`src/rtl/color_scan_ctrl_pkg.sv`:
```
// Shared codes for the colour scan sequencer: colour results, filter selects, FSM states.
package color_pkg;
   localparam logic [2:0] COLOR_RED   = 3'b100;
   localparam logic [2:0] COLOR_GRN   = 3'b010;
   localparam logic [2:0] COLOR_BLU   = 3'b001;
   localparam logic [2:0] COLOR_DARK  = 3'b000;
   localparam logic [2:0] COLOR_WHITE = 3'b111;

   // {s2, s3} photodiode filter selects
   localparam logic [1:0] FS_R = 2'b00;
   localparam logic [1:0] FS_G = 2'b11;
   localparam logic [1:0] FS_B = 2'b01;

   localparam logic [1:0] CH_R = 2'd0;
   localparam logic [1:0] CH_G = 2'd1;
   localparam logic [1:0] CH_B = 2'd2;

   typedef enum logic [2:0] {
      ST_IDLE, ST_SETTLE, ST_GATE, ST_LATCH, ST_CLASSIFY, ST_DONE
   } state_t;

   function automatic logic [1:0] fs_code(input logic [1:0] ch);
      case (ch)
         CH_G:    fs_code = FS_G;
         CH_B:    fs_code = FS_B;
         default: fs_code = FS_R;
      endcase
   endfunction
endpackage

```
`src/rtl/color_scan_ctrl_if.sv`:
```
// Scan handshake plus the sensor/counter hookup of the colour scan sequencer.
interface color_scan_ctrl_if #(parameter int CW = 16);
   logic          req;
   logic          cont;
   logic          busy;
   logic          done;
   logic [2:0]    color;
   logic [CW-1:0] r_cnt;
   logic [CW-1:0] g_cnt;
   logic [CW-1:0] b_cnt;
   logic          s2;
   logic          s3;
   logic          cnt_clr;
   logic          cnt_en;
   logic [CW-1:0] cnt_val;

   modport slave (
      input  req, cont, cnt_val,
      output busy, done, color, r_cnt, g_cnt, b_cnt, s2, s3, cnt_clr, cnt_en
   );
   modport master (
      output req, cont, cnt_val,
      input  busy, done, color, r_cnt, g_cnt, b_cnt, s2, s3, cnt_clr, cnt_en
   );
endinterface

```
`src/rtl/color_scan_ctrl_classify.sv`:
```
// Dominant-colour decision over three channel counts (pure combinational).
module color_classify
   import color_pkg::*;
#(
   parameter int CW          = 16,
   parameter int DARK_MAX    = 16,
   parameter int WHITE_DELTA = 8
) (
   input  logic [CW-1:0] r,
   input  logic [CW-1:0] g,
   input  logic [CW-1:0] b,
   output logic [2:0]    color
);
   logic [CW-1:0] mx;
   logic [CW-1:0] mn;

   always_comb begin
      mx = r;
      mn = r;
      if (g > mx) mx = g;
      if (b > mx) mx = b;
      if (g < mn) mn = g;
      if (b < mn) mn = b;

      // mx >= mn, so the difference fits in CW bits
      if (mx <= CW'(DARK_MAX))                color = COLOR_DARK;
      else if ((mx - mn) <= CW'(WHITE_DELTA)) color = COLOR_WHITE;
      else if (r >= g && r >= b)              color = COLOR_RED;
      else if (g >= b)                        color = COLOR_GRN;
      else                                    color = COLOR_BLU;
   end
endmodule

```
`src/rtl/color_scan_ctrl.sv`:
```
// Colour sensor scan sequencer: settle/gate/latch per R,G,B channel, then classify.
module color_scan_ctrl
   import color_pkg::*;
#(
   parameter int CW          = 16,
   parameter int SETTLE_CYC  = 5000,
   parameter int GATE_CYC    = 50000,
   parameter int DARK_MAX    = 16,
   parameter int WHITE_DELTA = 8
) (
   input logic              clk,
   input logic              reset,
   color_scan_ctrl_if.slave bus
);
   localparam int TMAX = (SETTLE_CYC > GATE_CYC) ? SETTLE_CYC : GATE_CYC;
   localparam int TW   = (TMAX > 1) ? $clog2(TMAX) : 1;

   state_t        state, state_n;
   logic [TW-1:0] timer, timer_n;
   logic [1:0]    ch, ch_n;
   logic [CW-1:0] r_q, g_q, b_q;
   logic [2:0]    color_q, cls_color;

   color_classify #(
      .CW(CW), .DARK_MAX(DARK_MAX), .WHITE_DELTA(WHITE_DELTA)
   ) u_cls (
      .r(r_q), .g(g_q), .b(b_q), .color(cls_color)
   );

   always_ff @(posedge clk) begin
      if (reset) begin
         state   <= ST_IDLE;
         timer   <= '0;
         ch      <= CH_R;
         r_q     <= '0;
         g_q     <= '0;
         b_q     <= '0;
         color_q <= COLOR_DARK;
      end else begin
         state <= state_n;
         timer <= timer_n;
         ch    <= ch_n;
         if (state == ST_LATCH) begin
            case (ch)
               CH_R:    r_q <= bus.cnt_val;
               CH_G:    g_q <= bus.cnt_val;
               default: b_q <= bus.cnt_val;
            endcase
         end
         // registered here so color is already valid in the DONE cycle
         if (state == ST_CLASSIFY) color_q <= cls_color;
      end
   end

   always_comb begin
      state_n = state;
      timer_n = timer;
      ch_n    = ch;
      case (state)
         ST_IDLE: if (bus.req) begin
            state_n = ST_SETTLE;
            timer_n = '0;
            ch_n    = CH_R;
         end
         ST_SETTLE: if (timer == TW'(SETTLE_CYC - 1)) begin
            state_n = ST_GATE;
            timer_n = '0;
         end else timer_n = timer + TW'(1);
         ST_GATE: if (timer == TW'(GATE_CYC - 1)) begin
            state_n = ST_LATCH;
            timer_n = '0;
         end else timer_n = timer + TW'(1);
         ST_LATCH: if (ch == CH_B) state_n = ST_CLASSIFY;
         else begin
            state_n = ST_SETTLE;
            ch_n    = ch + 2'd1;
            timer_n = '0;
         end
         ST_CLASSIFY: state_n = ST_DONE;
         ST_DONE: if (bus.cont) begin
            state_n = ST_SETTLE;
            ch_n    = CH_R;
            timer_n = '0;
         end else state_n = ST_IDLE;
         default: state_n = ST_IDLE;
      endcase
   end

   assign bus.busy          = (state != ST_IDLE);
   assign bus.done          = (state == ST_DONE);
   assign bus.cnt_en        = (state == ST_GATE);
   assign bus.cnt_clr       = (state == ST_SETTLE) && (timer == TW'(SETTLE_CYC - 1));
   assign {bus.s2, bus.s3}  = (state == ST_IDLE) ? FS_R : fs_code(ch);
   assign bus.color         = color_q;
   assign bus.r_cnt         = r_q;
   assign bus.g_cnt         = g_q;
   assign bus.b_cnt         = b_q;
endmodule

```
`src/flat_wrapper.sv`:
```
// flat-port wrapper written by rule: the top's interface ports become plain ports
module color_scan_ctrl_flat import color_pkg::*;
#(
   parameter int CW          = 16,
   parameter int SETTLE_CYC  = 5000,
   parameter int GATE_CYC    = 50000,
   parameter int DARK_MAX    = 16,
   parameter int WHITE_DELTA = 8
)
  (clk, reset, bus_req, bus_cont, bus_cnt_val, bus_busy, bus_done, bus_color, bus_r_cnt, bus_g_cnt, bus_b_cnt, bus_s2, bus_s3, bus_cnt_clr, bus_cnt_en);
  color_scan_ctrl_if #(.CW(CW)) bus_i ();
  input logic clk;
  input logic reset;
  input wire logic [$bits(bus_i.req)-1:0] bus_req;
  input wire logic [$bits(bus_i.cont)-1:0] bus_cont;
  input wire logic [$bits(bus_i.cnt_val)-1:0] bus_cnt_val;
  output wire logic [$bits(bus_i.busy)-1:0] bus_busy;
  output wire logic [$bits(bus_i.done)-1:0] bus_done;
  output wire logic [$bits(bus_i.color)-1:0] bus_color;
  output wire logic [$bits(bus_i.r_cnt)-1:0] bus_r_cnt;
  output wire logic [$bits(bus_i.g_cnt)-1:0] bus_g_cnt;
  output wire logic [$bits(bus_i.b_cnt)-1:0] bus_b_cnt;
  output wire logic [$bits(bus_i.s2)-1:0] bus_s2;
  output wire logic [$bits(bus_i.s3)-1:0] bus_s3;
  output wire logic [$bits(bus_i.cnt_clr)-1:0] bus_cnt_clr;
  output wire logic [$bits(bus_i.cnt_en)-1:0] bus_cnt_en;
  assign bus_i.req = bus_req;
  assign bus_i.cont = bus_cont;
  assign bus_i.cnt_val = bus_cnt_val;
  assign bus_busy = bus_i.busy;
  assign bus_done = bus_i.done;
  assign bus_color = bus_i.color;
  assign bus_r_cnt = bus_i.r_cnt;
  assign bus_g_cnt = bus_i.g_cnt;
  assign bus_b_cnt = bus_i.b_cnt;
  assign bus_s2 = bus_i.s2;
  assign bus_s3 = bus_i.s3;
  assign bus_cnt_clr = bus_i.cnt_clr;
  assign bus_cnt_en = bus_i.cnt_en;
  color_scan_ctrl #(.CW(CW), .SETTLE_CYC(SETTLE_CYC), .GATE_CYC(GATE_CYC), .DARK_MAX(DARK_MAX), .WHITE_DELTA(WHITE_DELTA)) u_core (.clk(clk), .reset(reset), .bus(bus_i));
endmodule
```
`config.mk`:
```
export PLATFORM = ihp-sg13g2
export DESIGN_NAME = color_scan_ctrl_flat
export DESIGN_NICKNAME = d
export VERILOG_FILES = /design/src/rtl/color_scan_ctrl_pkg.sv /design/src/rtl/color_scan_ctrl_if.sv /design/src/rtl/color_scan_ctrl_classify.sv /design/src/rtl/color_scan_ctrl.sv /design/src/flat_wrapper.sv
export SDC_FILE = /design/constraint.sdc
export NUM_CORES = 1
export LEC_CHECK = 0
export ABC_AREA = 1
export BUFFER_PORTS_ARGS = -buffer_cell sg13g2_buf_2
export CORE_MARGIN = 20
export CORE_UTILIZATION = 55
export DETAILED_ROUTE_END_ITERATION = 8
export GPL_ROUTABILITY_DRIVEN = 0
export PLACE_DENSITY = 0.88
export REMOVE_ABC_BUFFERS = 1
export SLEW_MARGIN = 0
export SYNTH_ARGS = -nofsm -noshare
export SYNTH_HDL_FRONTEND = slang
export SYNTH_SLANG_ARGS = --single-unit
```
`constraint.sdc`:
```
create_clock -name clk -period 9.3 [get_ports clk]
set_input_delay 0 -clock clk [delete_from_list [all_inputs] [get_ports clk]]
set_output_delay 0 -clock clk [all_outputs]
set_load 0.01 [all_outputs]
```
Word-level counts from Yosys, hierarchy flattened
Index checks and enable logic that the tools add are counted.

cells by class
  add/sub/neg operators = 3
  $lt $le $gt $ge = 9
  eq/ne operators = 14
  mux-type cells = 26
  bitwise logic cells = 1
  reduce and logical (&&, ||, !) cells = 14

operators by type and width
  kind                                                             number
  2-to-1 mux 16 bit                                                9
  one-hot mux 16 bit (5 select lines)                              1
  >= comparator 16 bit                                             3
  greater-than comparator 16 bit                                   2
  < comparator 16 bit                                              2
  2-to-1 mux 3 bit                                                 7
  one-hot mux 3 bit (6 select lines)                               1
  adder 16 x 1 -> 16 bit, second input constant                    1
  == test 16 x 13 -> 1 bit, second input constant                  1
  == test 16 bit, second input constant                            1
  less-or-equal comparator 16 x 4 -> 1 bit, second input constant  1
  less-or-equal comparator 16 x 5 -> 1 bit, second input constant  1
  subtractor 16 bit                                                1
  2-to-1 mux 2 bit                                                 5
  AND reduction 4 bit                                              2
  == test 3 x 2 -> 1 bit, second input constant                    2
  == test 3 bit, second input constant                             2
  != test 2 bit, second input constant                             3
  one-hot mux 2 bit (3 select lines)                               1
  AND reduction 2 bit                                              3
  nonzero test 3 bit                                               2
  nonzero test 5 bit                                               1
  != test 2 x 1 -> 1 bit, second input constant                    2
  one-hot mux 2 bit (2 select lines)                               1
  11 further kinds                                                 12

storage, ports and cells
  bits in registers = 72
  output and inout port bits = 57
  logic and storage cells = 74

Longest topological paths before layout
Gate-level depths: netlist of run 1.

  depth in word-level cells = 8
  mapped depth = 53
  mapped depth without buffers = 49

Cells and area by module
Synthesis of run 1 repeated with hierarchy kept, for this count alone.

second synthesis, totals
  cells, all modules = 989
  area total of the unflattened synthesis = 11175.8 µm²

modules (own cells, without submodules)
  module           instances  cells an instance  area an instance (µm²)  sequential area each (µm²)
  color_scan_ctrl  1          390                6074.6                  3527.2
  color_classify   1          599                5101.1                  0.0

Least setup slack after synthesis of run 1
No wires, ideal clock.

  kind = register to register
  start point = register u_core.g_q[12], in the netlist u_core.bus.g_cnt[12]
  end point = register u_core.color_q[0], in the netlist u_core.bus.color[0]
  arrival = 3.188 ns
  required time = 9.175 ns
  path slack = 5.987 ns
  cell stages (with the launch flop) = 45
  path buffers = 4
  period minus slack after synthesis = 3.313 ns
  path through = dfrbpq_1 -> buf_8 -> inv_2 -> nand2_2 -> nand2_2 -> inv_1 -> nand2_1 -> nor2_2 -> nand2_2 -> nor2_2 -> nand2_2 -> nand2_2 -> buf_8 -> buf_16 -> nand2_2 -> o21ai_1 -> xnor2_1 -> nand3_1 -> [... 9 more ...] -> nor2_1 -> nand2_2 -> nand3_1 -> nand3_1 -> nand3_1 -> nand2_2 -> nand3_1 -> nand2_2 -> nand3_1 -> nand2_2 -> nand2_1 -> xor2_1 -> nand2_1 -> nor2_1 -> nand3_1 -> nand2_1 -> nand2_1 -> a21oi_2

on the way
  cells in the longest elaborated chain, start to end = 8

RTL lines
  item                                                                   RTL line                                                        RTL
  from (decl)                                                            color_scan_ctrl.sv:21                                           logic [CW-1:0] r_q, g_q, b_q;
  from (signal assigned)                                                 color_scan_ctrl.sv:46                                           CH_G: g_q <= bus.cnt_val;
  greater-than comparator 16 bit or < comparator 16 bit (tied branches)  color_scan_ctrl_classify.sv:20, color_scan_ctrl_classify.sv:22
  2-to-1 mux 16 bit (on tied branches)                                   color_scan_ctrl_classify.sv:20, color_scan_ctrl_classify.sv:22
  greater-than comparator 16 bit or < comparator 16 bit (tied branches)  color_scan_ctrl_classify.sv:21, color_scan_ctrl_classify.sv:23
  2-to-1 mux 16 bit (on tied branches)                                   color_scan_ctrl_classify.sv:21, color_scan_ctrl_classify.sv:23
  subtractor 16 bit                                                      color_scan_ctrl_classify.sv:27                                  else if ((mx - mn) <= CW'(WHITE_DELTA)) color = COLOR_WHITE;
  less-or-equal comparator 16 x 4 -> 1 bit                               color_scan_ctrl_classify.sv:27
  2-to-1 mux 3 bit                                                       color_scan_ctrl_classify.sv:27
  2-to-1 mux 3 bit (*)                                                   color_scan_ctrl_classify.sv:26                                  if (mx <= CW'(DARK_MAX)) color = COLOR_DARK;
  to (signal assigned)                                                   color_scan_ctrl.sv:51                                           if (state == ST_CLASSIFY) color_q <= cls_color;
  to (decl)                                                              color_scan_ctrl.sv:22                                           logic [2:0] color_q, cls_color;

Mark *: on every way between the ends. The rest lies on a longest branch, timed or not.
A chain may end at the register's enable or synchronous reset.

Worst setup path after layout of run 1
  start point = register u_core.g_q[15], in the netlist u_core.bus.g_cnt[15]
  end point = register u_core.color_q[1], in the netlist u_core.bus.color[1]

The elaborated chain is that of the path after synthesis.

==> flow_summary.yaml, run 1 <==
floorplan:
  io-pin-count: 77
  core-area_um2: 19300
  chipHeight_um: 182
  die_w_um: 182
  dieArea_um2: 33100
  row_count: 36
  nWellTaps: 0
  start_util: 0.576
synth:
  ys.flop_type: "dfrbpq_1"
  ys_seq_elements: 72
  synth_warnings: 1
  synth_top_area_frac: 0.318
  netlist_area_um2: 11100
  synth.area.top_cells: "dfrbpq_1 (32%), nand2_1 (14%), o21ai_1 (9.9%)"
  postSynthCellCount: 964
  ys_types: 35
  synth-seq-area-share: 0.318
  postSynthAreaPerCell_um2: 11.5
  synth_top_cell_by_area: "dfrbpq_1"
placement:
  hpwl_um: 19000
  portBuffers: 76
  placed_area_um2: 12000
timing:
  whs_ps: 39.1
  drv_fanout: 1
  fmax_mhz: 214
  final-hold-violation-count: 0
  fin_skew_ps: 9.81
  rsz0062_at_grt: "false"
  setup-violations-final: 0
  finalCriticalPeriod_ps: 4670
  relSlewSlack: 0.870
  period_share: 0.502
  drv_slew: 0
  tns_ps: 0
  worstMarginPinSlew_ps: 326
cts:
  clkSinkCount: 72
  root_buffer: "buf_8"
  htreeDepth: 4
  cts_resized: 0
  cts_tree: "done"
  clock_path_buffers: 2
  numCtsBuffers: 17
  clock_latency_ps: 300
  clkTransAtPathRegs_ps: 30
global_routing:
  grtUsageTotal: 0.0970
  grt_pass1_wl_um: 38500
  grt_max_degree: 17
  antenna_found_initial: 0
  grt_pass1_vias: 6468
  grt-ovfl-total: 0
min_path:
  hold_path_class: "primary input to register"
  holdPathStages: 4
  min_to: "u_core.state[0]"
  hp-start: "bus_cont"
critical_path:
  reg2reg_to: "u_core.bus.color[1]"
  slowest_stage: "dfrbpq_1"
  r2r_cells: 38
  endpoint_kind: "register"
  critPathMaxFanout: 8
  rrSetupSlack_ps: 4630
  critPathMaxStageDelay_ps: 270
  required_ps: 9470
  path_class: "register to register"
  arrival_ps: 4840
  cp_common_cell: "nand2_2"
  worstReg2RegStart: "u_core.bus.g_cnt[15]"
  cp-start-kind: "register"
layout:
  design_area_um2: 13100
  antennaDiodeCount: 0
  drive_gt1_frac: 0.123
  nets: 1157
  area_growth_pct: 17.8
  final.fill_count: 1017
drt:
  metal2_length_um: 12000
  dr.pass1.iters: 5
  dr_wl_metal4_um: 1220
  ant_nets: 0
  routedWlPerCell_um: 20.9
  wl_metal3_um: 10700
  vias_per_cell: 5.89
  drtIter0Drc: 479
  vias: 6729
  totalWireLength_um: 23900
  drc: 0
outcome:
  failed_checks: "fanout limit"
  status: "finished with violations"
flow_run:
  max_cap_violations: 0
-- what timing repair did --
action | in CTS | in global routing
setup buffers | 0 | 0
endpoints found under the hold margin | 50 | 0
hold buffers | 17 | 0
-- synth_stat cells (2+ instances only) --
master and instances:
nor2_1 103, nand3b_1 4, nor4_2 2, nand3_1 47
a21oi_1 94, nand2b_1 18, nor2_2 7, nand4_1 7
o21ai_1 121, nor3_2 2, xor2_1 4, or2_1 2
xnor2_1 6, nor2b_1 13, and2_1 5, a221oi_1 6
buf_1 35, inv_1 101, dfrbpq_1 72, inv_2 12
a22oi_1 26, buf_16 2, buf_8 8, buf_4 3
nand2_1 210, nand2_2 19, nor3_1 17, a21oi_2 3
nor4_1 9
-- registers in the layout, summed over array words and instances, names as in the netlist --
signal	cells
u_core.state	3
u_core.bus.g_cnt	16
u_core.timer	16
u_core.bus.r_cnt	16
u_core.bus.color	3
u_core.bus.b_cnt	16
u_core.ch	2
-- kinds of logic after synthesis --
logic type      synth area share
other cells             0.000654
buf+inv                    0.111
flops                      0.318
simple gates               0.344
compound gates             0.213
xor+xnor                  0.0131
-- placed cells by master, fill, tap and decap left out, types with 3 or more instances in the layout --
cell type / count
nand3b_1: 4
nor2_1: 103
buf_2: 76
buf_1: 39
nand4_1: 7
a22oi_1: 26
nand3_1: 47
and2_1: 5
tiehi: 72
dlygate4sd3_1: 17
nand2_2: 19
inv_1: 109
nand2b_1: 18
buf_16: 16
nor2_2: 7
nor4_1: 9
a21oi_2: 3
a21oi_1: 94
nand2_1: 210
xnor2_1: 6
nor3_1: 17
xor2_1: 4
nor2b_1: 13
a221oi_1: 6
dfrbpq_1: 72
inv_2: 12
o21ai_1: 121
-- critical path, delay by kind of cell (launching register included) --
| kind | cells | cell delay (ps) |
|---|---|---|
| AND/OR/NAND/NOR | 28 | 2570 |
| buffers and inverters | 4 | 710 |
| AO/OA/AOI/OAI | 4 | 640 |
| XOR/XNOR | 2 | 310 |
| flip-flops | 1 | 270 |
-- through the flow --
| stage | setup WS (ps) | cells | utilization |
|---|---|---|---|
| 6_report | 4630 | 1143 | 0.678 |
| 5_1_grt | 4190 | 1143 | 0.678 |
| 4_1_cts | 4730 | 1143 | 0.678 |
| 3_5_place_dp | 4810 | 1101 | 0.623 |
| 3_3_place_gp | 5000 | 1101 | 0.623 |
| 2_1_floorplan | 5550 | 986 | - |
-- worst max path at each step --
stage / end / from / slack [ps]
floorplan: u_core.bus.color[0] / u_core.bus.g_cnt[11] / 5550
CTS: u_core.bus.color[1] / u_core.bus.g_cnt[15] / 4730
detailed placement: u_core.bus.color[2] / u_core.bus.g_cnt[15] / 4810
global route: u_core.bus.color[1] / u_core.bus.g_cnt[15] / 4190
global placement: u_core.bus.color[0] / u_core.bus.g_cnt[13] / 5000
finish: u_core.bus.color[1] / u_core.bus.g_cnt[15] / 4630
-- final cells by class --
cell class,instances,area (um^2),share of cell area
clock buffers,17,749,0.0573
clock inverters,8,43.5,0.00333
inverters,114,648,0.0495
multi-input cells,728,6330,0.484
flip-flops and latches,72,3530,0.270
tie cells,72,523,0.0400
repair buffers,132,1250,0.0956
-- per-layer routing --
layer | vias up | part of all wire | global-route usage
Metal2 | 3000 | 0.50 | 0.236
Metal4 | 0 | 0.051 | 0.00445
Metal1 | 3495 | - | -
Metal5 | - | 0 | 0
Metal3 | 234 | 0.45 | 0.157
Power of run 1 is not shown: default switching activity piles up to over one toggle a cycle in this logic, so the estimate is an artifact.
==> inputs of run 2 (changes only) <==
--- a/config.mk
+++ b/config.mk
@@ -11,7 +11,7 @@
 export CORE_UTILIZATION = 55
 export DETAILED_ROUTE_END_ITERATION = 8
 export GPL_ROUTABILITY_DRIVEN = 0
-export PLACE_DENSITY = 0.88
+export PLACE_DENSITY = 0.91
 export REMOVE_ABC_BUFFERS = 1
 export SLEW_MARGIN = 0
 export SYNTH_ARGS = -nofsm -noshare
==> constraint.sdc (replaced) <==
create_clock -name clk -period 3.77 [get_ports clk]
set_input_delay 0 -clock clk [delete_from_list [all_inputs] [get_ports clk]]
set_output_delay 0 -clock clk [all_outputs]
set_load 0.01 [all_outputs]
==> run 2 against run 1 <==
  * The run ends with fanout limit, setup timing unresolved
  * First-iteration DRC count up 50%
  * Sequential share of layout area down 1.9 points
  * Maximum frequency up 16%
  * Global-route usage up 0.74 points
  * Count of clock-buffer cells in the layout unchanged
  * Critical path depth up 7
  * Critical path type unchanged
==> flow_summary.yaml, run 2 (synthesis gave the netlist of run 1 again) <==
outcome:
  status: "finished with violations"
  failed_checks: "fanout limit, setup timing"
floorplan:
  core-area_um2: 19300
  nWellTaps: 0
  chipHeight_um: 182
  start_util: 0.576
  row_count: 36
  io-pin-count: 77
  dieArea_um2: 33100
  die_w_um: 182
cts:
  htreeDepth: 4
  clock_path_buffers: 2
  cts_tree: "done"
  clkTransAtPathRegs_ps: 30
  clkSinkCount: 72
  root_buffer: "buf_8"
  clock_latency_ps: 300
  numCtsBuffers: 17
drt:
  routedWlPerCell_um: 22.2
  drtIter0Drc: 718
  vias: 7618
  drc: 0
  vias_per_cell: 6.12
  totalWireLength_um: 27700
  ant_nets: 0
  dr.pass1.iters: 5
global_routing:
  grt_pass1_wl_um: 41200
  grt_pass1_vias: 6746
  grtUsageTotal: 0.104
  grt-ovfl-total: 0
  grt_max_degree: 17
  antenna_found_initial: 0
layout:
  final_cell_mix: "nand2_1 (184), buf_1 (124), o21ai_1 (121)"
  stdcell_count: 1245
  final_util: 0.737
  drive_gt1_frac: 0.180
  nets: 1259
  antennaDiodeCount: 0
  area_growth_pct: 28.0
  multiInputGateArea_um2: 6500
  final_common_cell: "nand2_1"
  regArea_um2: 3560
  final.fill_count: 849
critical_path:
  required_ps: 3940
  arrival_ps: 4190
  rrSetupSlack_ps: -250
  cp_common_cell: "nand2_2"
  critPathMaxFanout: 8
  endpoint_kind: "register"
  critPathMaxStageDelay_ps: 210
  cp-start-kind: "register"
  path_class: "register to register"
  slowest_stage: "dfrbpq_2"
placement:
  portBuffers: 76
  placedCellCount: 1128
  pre_cts_slack_ps: -151
  hpwl_um: 19300
timing:
  drv_fanout: 1
  worstMarginPinSlew_ps: 349
  period_share: 1.07
  fin_ws_ps: -248
  relSlewSlack: 0.861
  drv_slew: 0
  rsz0062_at_grt: "true"
  fmax_mhz: 249
  setup-violations-final: 3
  fin_skew_ps: 10.8
  final-hold-violation-count: 0
  finalCriticalPeriod_ps: 4020
min_path:
  hold_path_class: "primary input to register"
flow_run:
  max_cap_violations: 0
-- run 2: cell count changes in the layout (fill, tap and decap cells not counted), sizes merged --
| cell | before | now |
|---|---|---|
| buf | 132 | 233 |
| dlygate4sd3 | 17 | 18 |
-- run 2: worst paths after layout --
check                             from  cells after the start              endpoint
setup / recovery  u_core.bus.r_cnt[15]                     45   u_core.bus.color[2]
hold / removal                 bus_req                      5       u_core.state[1]
setup reg to reg  u_core.bus.r_cnt[15]                     45   u_core.bus.color[2]
hold reg to reg   u_core.bus.g_cnt[12]                      2  u_core.bus.g_cnt[12]
-- run 2: what timing repair did --
| action | in CTS | in global routing |
|---|---|---|
| hold buffers | 18 | 0 |
| endpoints found under the hold margin | 49 | 0 |
| setup buffers | 37 | 42 |
| pin swaps | 11 | 45 |
| setup endpoints to repair | 3 | 3 |
| gates resized for setup | 12 | 71 |
| gates cloned | 0 | 0 |
-- run 2: layout make-up --
| cell class | count | share of cell area |
|---|---|---|
| tie cells | 72 | 0.0368 |
| clock buffers | 17 | 0.0527 |
| inverters | 114 | 0.0467 |
| multi-input cells | 728 | 0.458 |
| repair buffers | 234 | 0.152 |
| clock inverters | 8 | 0.00306 |
| flip-flops and latches | 72 | 0.251 |
-- run 2: critical path, delay by kind of cell, from the launching register on --
| kind | cells | cell delay [ps] |
|---|---|---|
| and+or+nand+nor | 35 | 2670 |
| buffers and inverters | 6 | 550 |
| AOI/OAI and AO/OA | 2 | 270 |
| DFF | 1 | 210 |
| xor gates and xnor gates | 2 | 200 |
-- run 2: routing by layer --
layer   wire (um)  vias up  global-route usage
Metal3      11500      503               0.162
Metal2      13400     3396               0.264
Metal1          -     3710                   -
Metal5         57        -                   0
Metal4       2760        9             0.00391
-- run 2: per-stage QoR --
stage	instance area [um^2]	setup TNS, ps	hold slack (ps)
2_1_floorplan	11000	0	49.9
3_3_place_gp	12300	-76.7	223
3_5_place_dp	12300	-452	224
4_1_cts	13700	0	15.5
5_1_grt	14200	-1670	38.8
6_report	14200	-733	37.3
Power of run 2 is left out for the same reason.
==> inputs of run 3 (changes only) <==
==> constraint.sdc (replaced) <==
create_clock -name clk -period 3.77 [get_ports clk]
set_input_delay 0.377 -clock clk [delete_from_list [all_inputs] [get_ports clk]]
set_output_delay 0.377 -clock clk [all_outputs]
set_load 0.01 [all_outputs]
==> run 3 against run 2 <==
  * The flow still finishes with violations (fanout limit, setup timing)
  * Sequential share of layout area increased by 0.78 points
  * Global-route usage decreased by 0.23 points
  * Worst hold slack improved by 260 ps
  * Critical path depth decreased by 4
  * Worst setup slack got worse by 78 ps
  * Critical path type unchanged
  * Highest routed layer unchanged
==> flow_summary.yaml, run 3 (synthesis gave the netlist of run 1 again) <==
critical_path:
  cp_common_cell: "nand2_2"
  required_ps: 3940
  arrival_ps: 4260
  cp-start-kind: "register"
  endpoint_kind: "register"
  r2r_cells: 41
  critPathMaxStageDelay_ps: 230
  reg2reg_to: "u_core.bus.color[1]"
  path_class: "register to register"
  critPathMaxFanout: 6
  worstReg2RegStart: "u_core.bus.r_cnt[6]"
  rrSetupSlack_ps: -330
  slowest_stage: "dfrbpq_2"
floorplan:
  core-area_um2: 19300
  chipHeight_um: 182
  dieArea_um2: 33100
  nWellTaps: 0
  die_w_um: 182
  io-pin-count: 77
  start_util: 0.576
  row_count: 36
drt:
  dr_wl_metal4_um: 2320
  ant_nets: 0
  drc: 0
  dr.pass1.iters: 5
  routedWlPerCell_um: 22.7
  vias: 7428
  wl_metal3_um: 11400
  totalWireLength_um: 27200
  vias_per_cell: 6.19
  drtIter0Drc: 670
  metal2_length_um: 13500
timing:
  drv_fanout: 1
  fmax_mhz: 244
  setup-violations-final: 3
  final-hold-violation-count: 0
  fin_skew_ps: 9.26
  drv_slew: 0
  period_share: 1.09
  rsz0062_at_grt: "true"
  finalCriticalPeriod_ps: 4100
  relSlewSlack: 0.837
  whs_ps: 298
  worstMarginPinSlew_ps: 410
  fin_ws_ps: -326
cts:
  root_buffer: "buf_8"
  holdBufCountCts: 0
  cts_tree: "done"
  numCtsBuffers: 17
  clock_latency_ps: 300
  clkSinkCount: 72
  htreeDepth: 4
  clock_path_buffers: 2
  clkTransAtPathRegs_ps: 30
layout:
  antennaDiodeCount: 0
  regArea_um2: 3560
  nets: 1214
  final.fill_count: 932
  final_util: 0.715
  final_cell_mix: "nand2_1 (179), o21ai_1 (121), inv_1 (103)"
  multiInputGateArea_um2: 6500
  drive_gt1_frac: 0.187
  final_common_cell: "nand2_1"
  design_area_um2: 13800
  area_growth_pct: 24.1
global_routing:
  grt-ovfl-total: 0
  grt_pass1_wl_um: 40500
  grt_max_degree: 17
  antenna_found_initial: 0
  grt_pass1_vias: 6628
  grtUsageTotal: 0.102
outcome:
  failed_checks: "fanout limit, setup timing"
  status: "finished with violations"
min_path:
  min_to: "u_core.bus.r_cnt[4]"
  hold_path_class: "primary input to register"
  holdPathStages: 3
  hp-start: "bus_cnt_val[4]"
flow_run:
  max_cap_violations: 0
placement:
  placed_area_um2: 12300
  hpwl_um: 19600
  pre_cts_slack_ps: -225
  portBuffers: 76
==> run 3: changes by cell type in the layout (fill, tap and decap cells not counted), sizes merged <==
cell,previous run,this run
buf,233,206
dlygate4sd3,18,0
==> run 3: what timing repair did <==
item,CTS,global route
setup buffers,19,31
endpoints found under the setup margin,3,3
pin swaps,12,42
gates resized for setup,15,72
==> run 3: worst max-delay path by stage <==
stage / startpoint / to / cells after the start
after floorplan: u_core.bus.g_cnt[11] / u_core.bus.color[0] / 36
after global placement: u_core.bus.g_cnt[10] / u_core.bus.color[2] / 45
after detailed placement: u_core.bus.g_cnt[10] / u_core.bus.color[1] / 45
after CTS: u_core.bus.g_cnt[6] / u_core.bus.color[1] / 38
after global routing: u_core.bus.r_cnt[6] / u_core.bus.color[1] / 40
final: u_core.bus.r_cnt[6] / u_core.bus.color[1] / 41
==> run 3: stage by stage <==
| step | TNS [ps] | instances |
|---|---|---|
| after global placement | -122 | 1126 |
| after detailed placement | -620 | 1126 |
| final | -930 | 1200 |
| after global routing | -1650 | 1200 |
| after CTS | 0 | 1170 |
| after floorplan | 0 | 986 |
==> run 3: critical path, delay by kind of cell (launching register included) <==
| kind | cells | cell delay, ps |
|---|---|---|
| AO/OA/AOI/OAI | 5 | 540 |
| XOR/XNOR | 1 | 180 |
| buffers and inverters | 5 | 450 |
| flip-flops | 1 | 230 |
| AND/OR/NAND/NOR | 30 | 2570 |
==> run 3: routing by layer <==
metal   up-vias  GRT usage  share of wire
Metal2     3304      0.259           0.49
Metal4       14    0.00121          0.085
Metal1     3618          -              -
Metal5        -          0         0.0024
Metal3      492      0.160           0.42
==> run 3: area by class of cell <==
cell class / count / share of cell area
Tie cell: 72 / 0.0379
Inverter: 114 / 0.0483
Timing Repair Buffer: 189 / 0.126
Clock inverter: 8 / 0.00316
Multi-Input combinational cell: 728 / 0.471
Sequential cell: 72 / 0.258
Clock buffer: 17 / 0.0544
Power of run 3 is left out for the same reason.
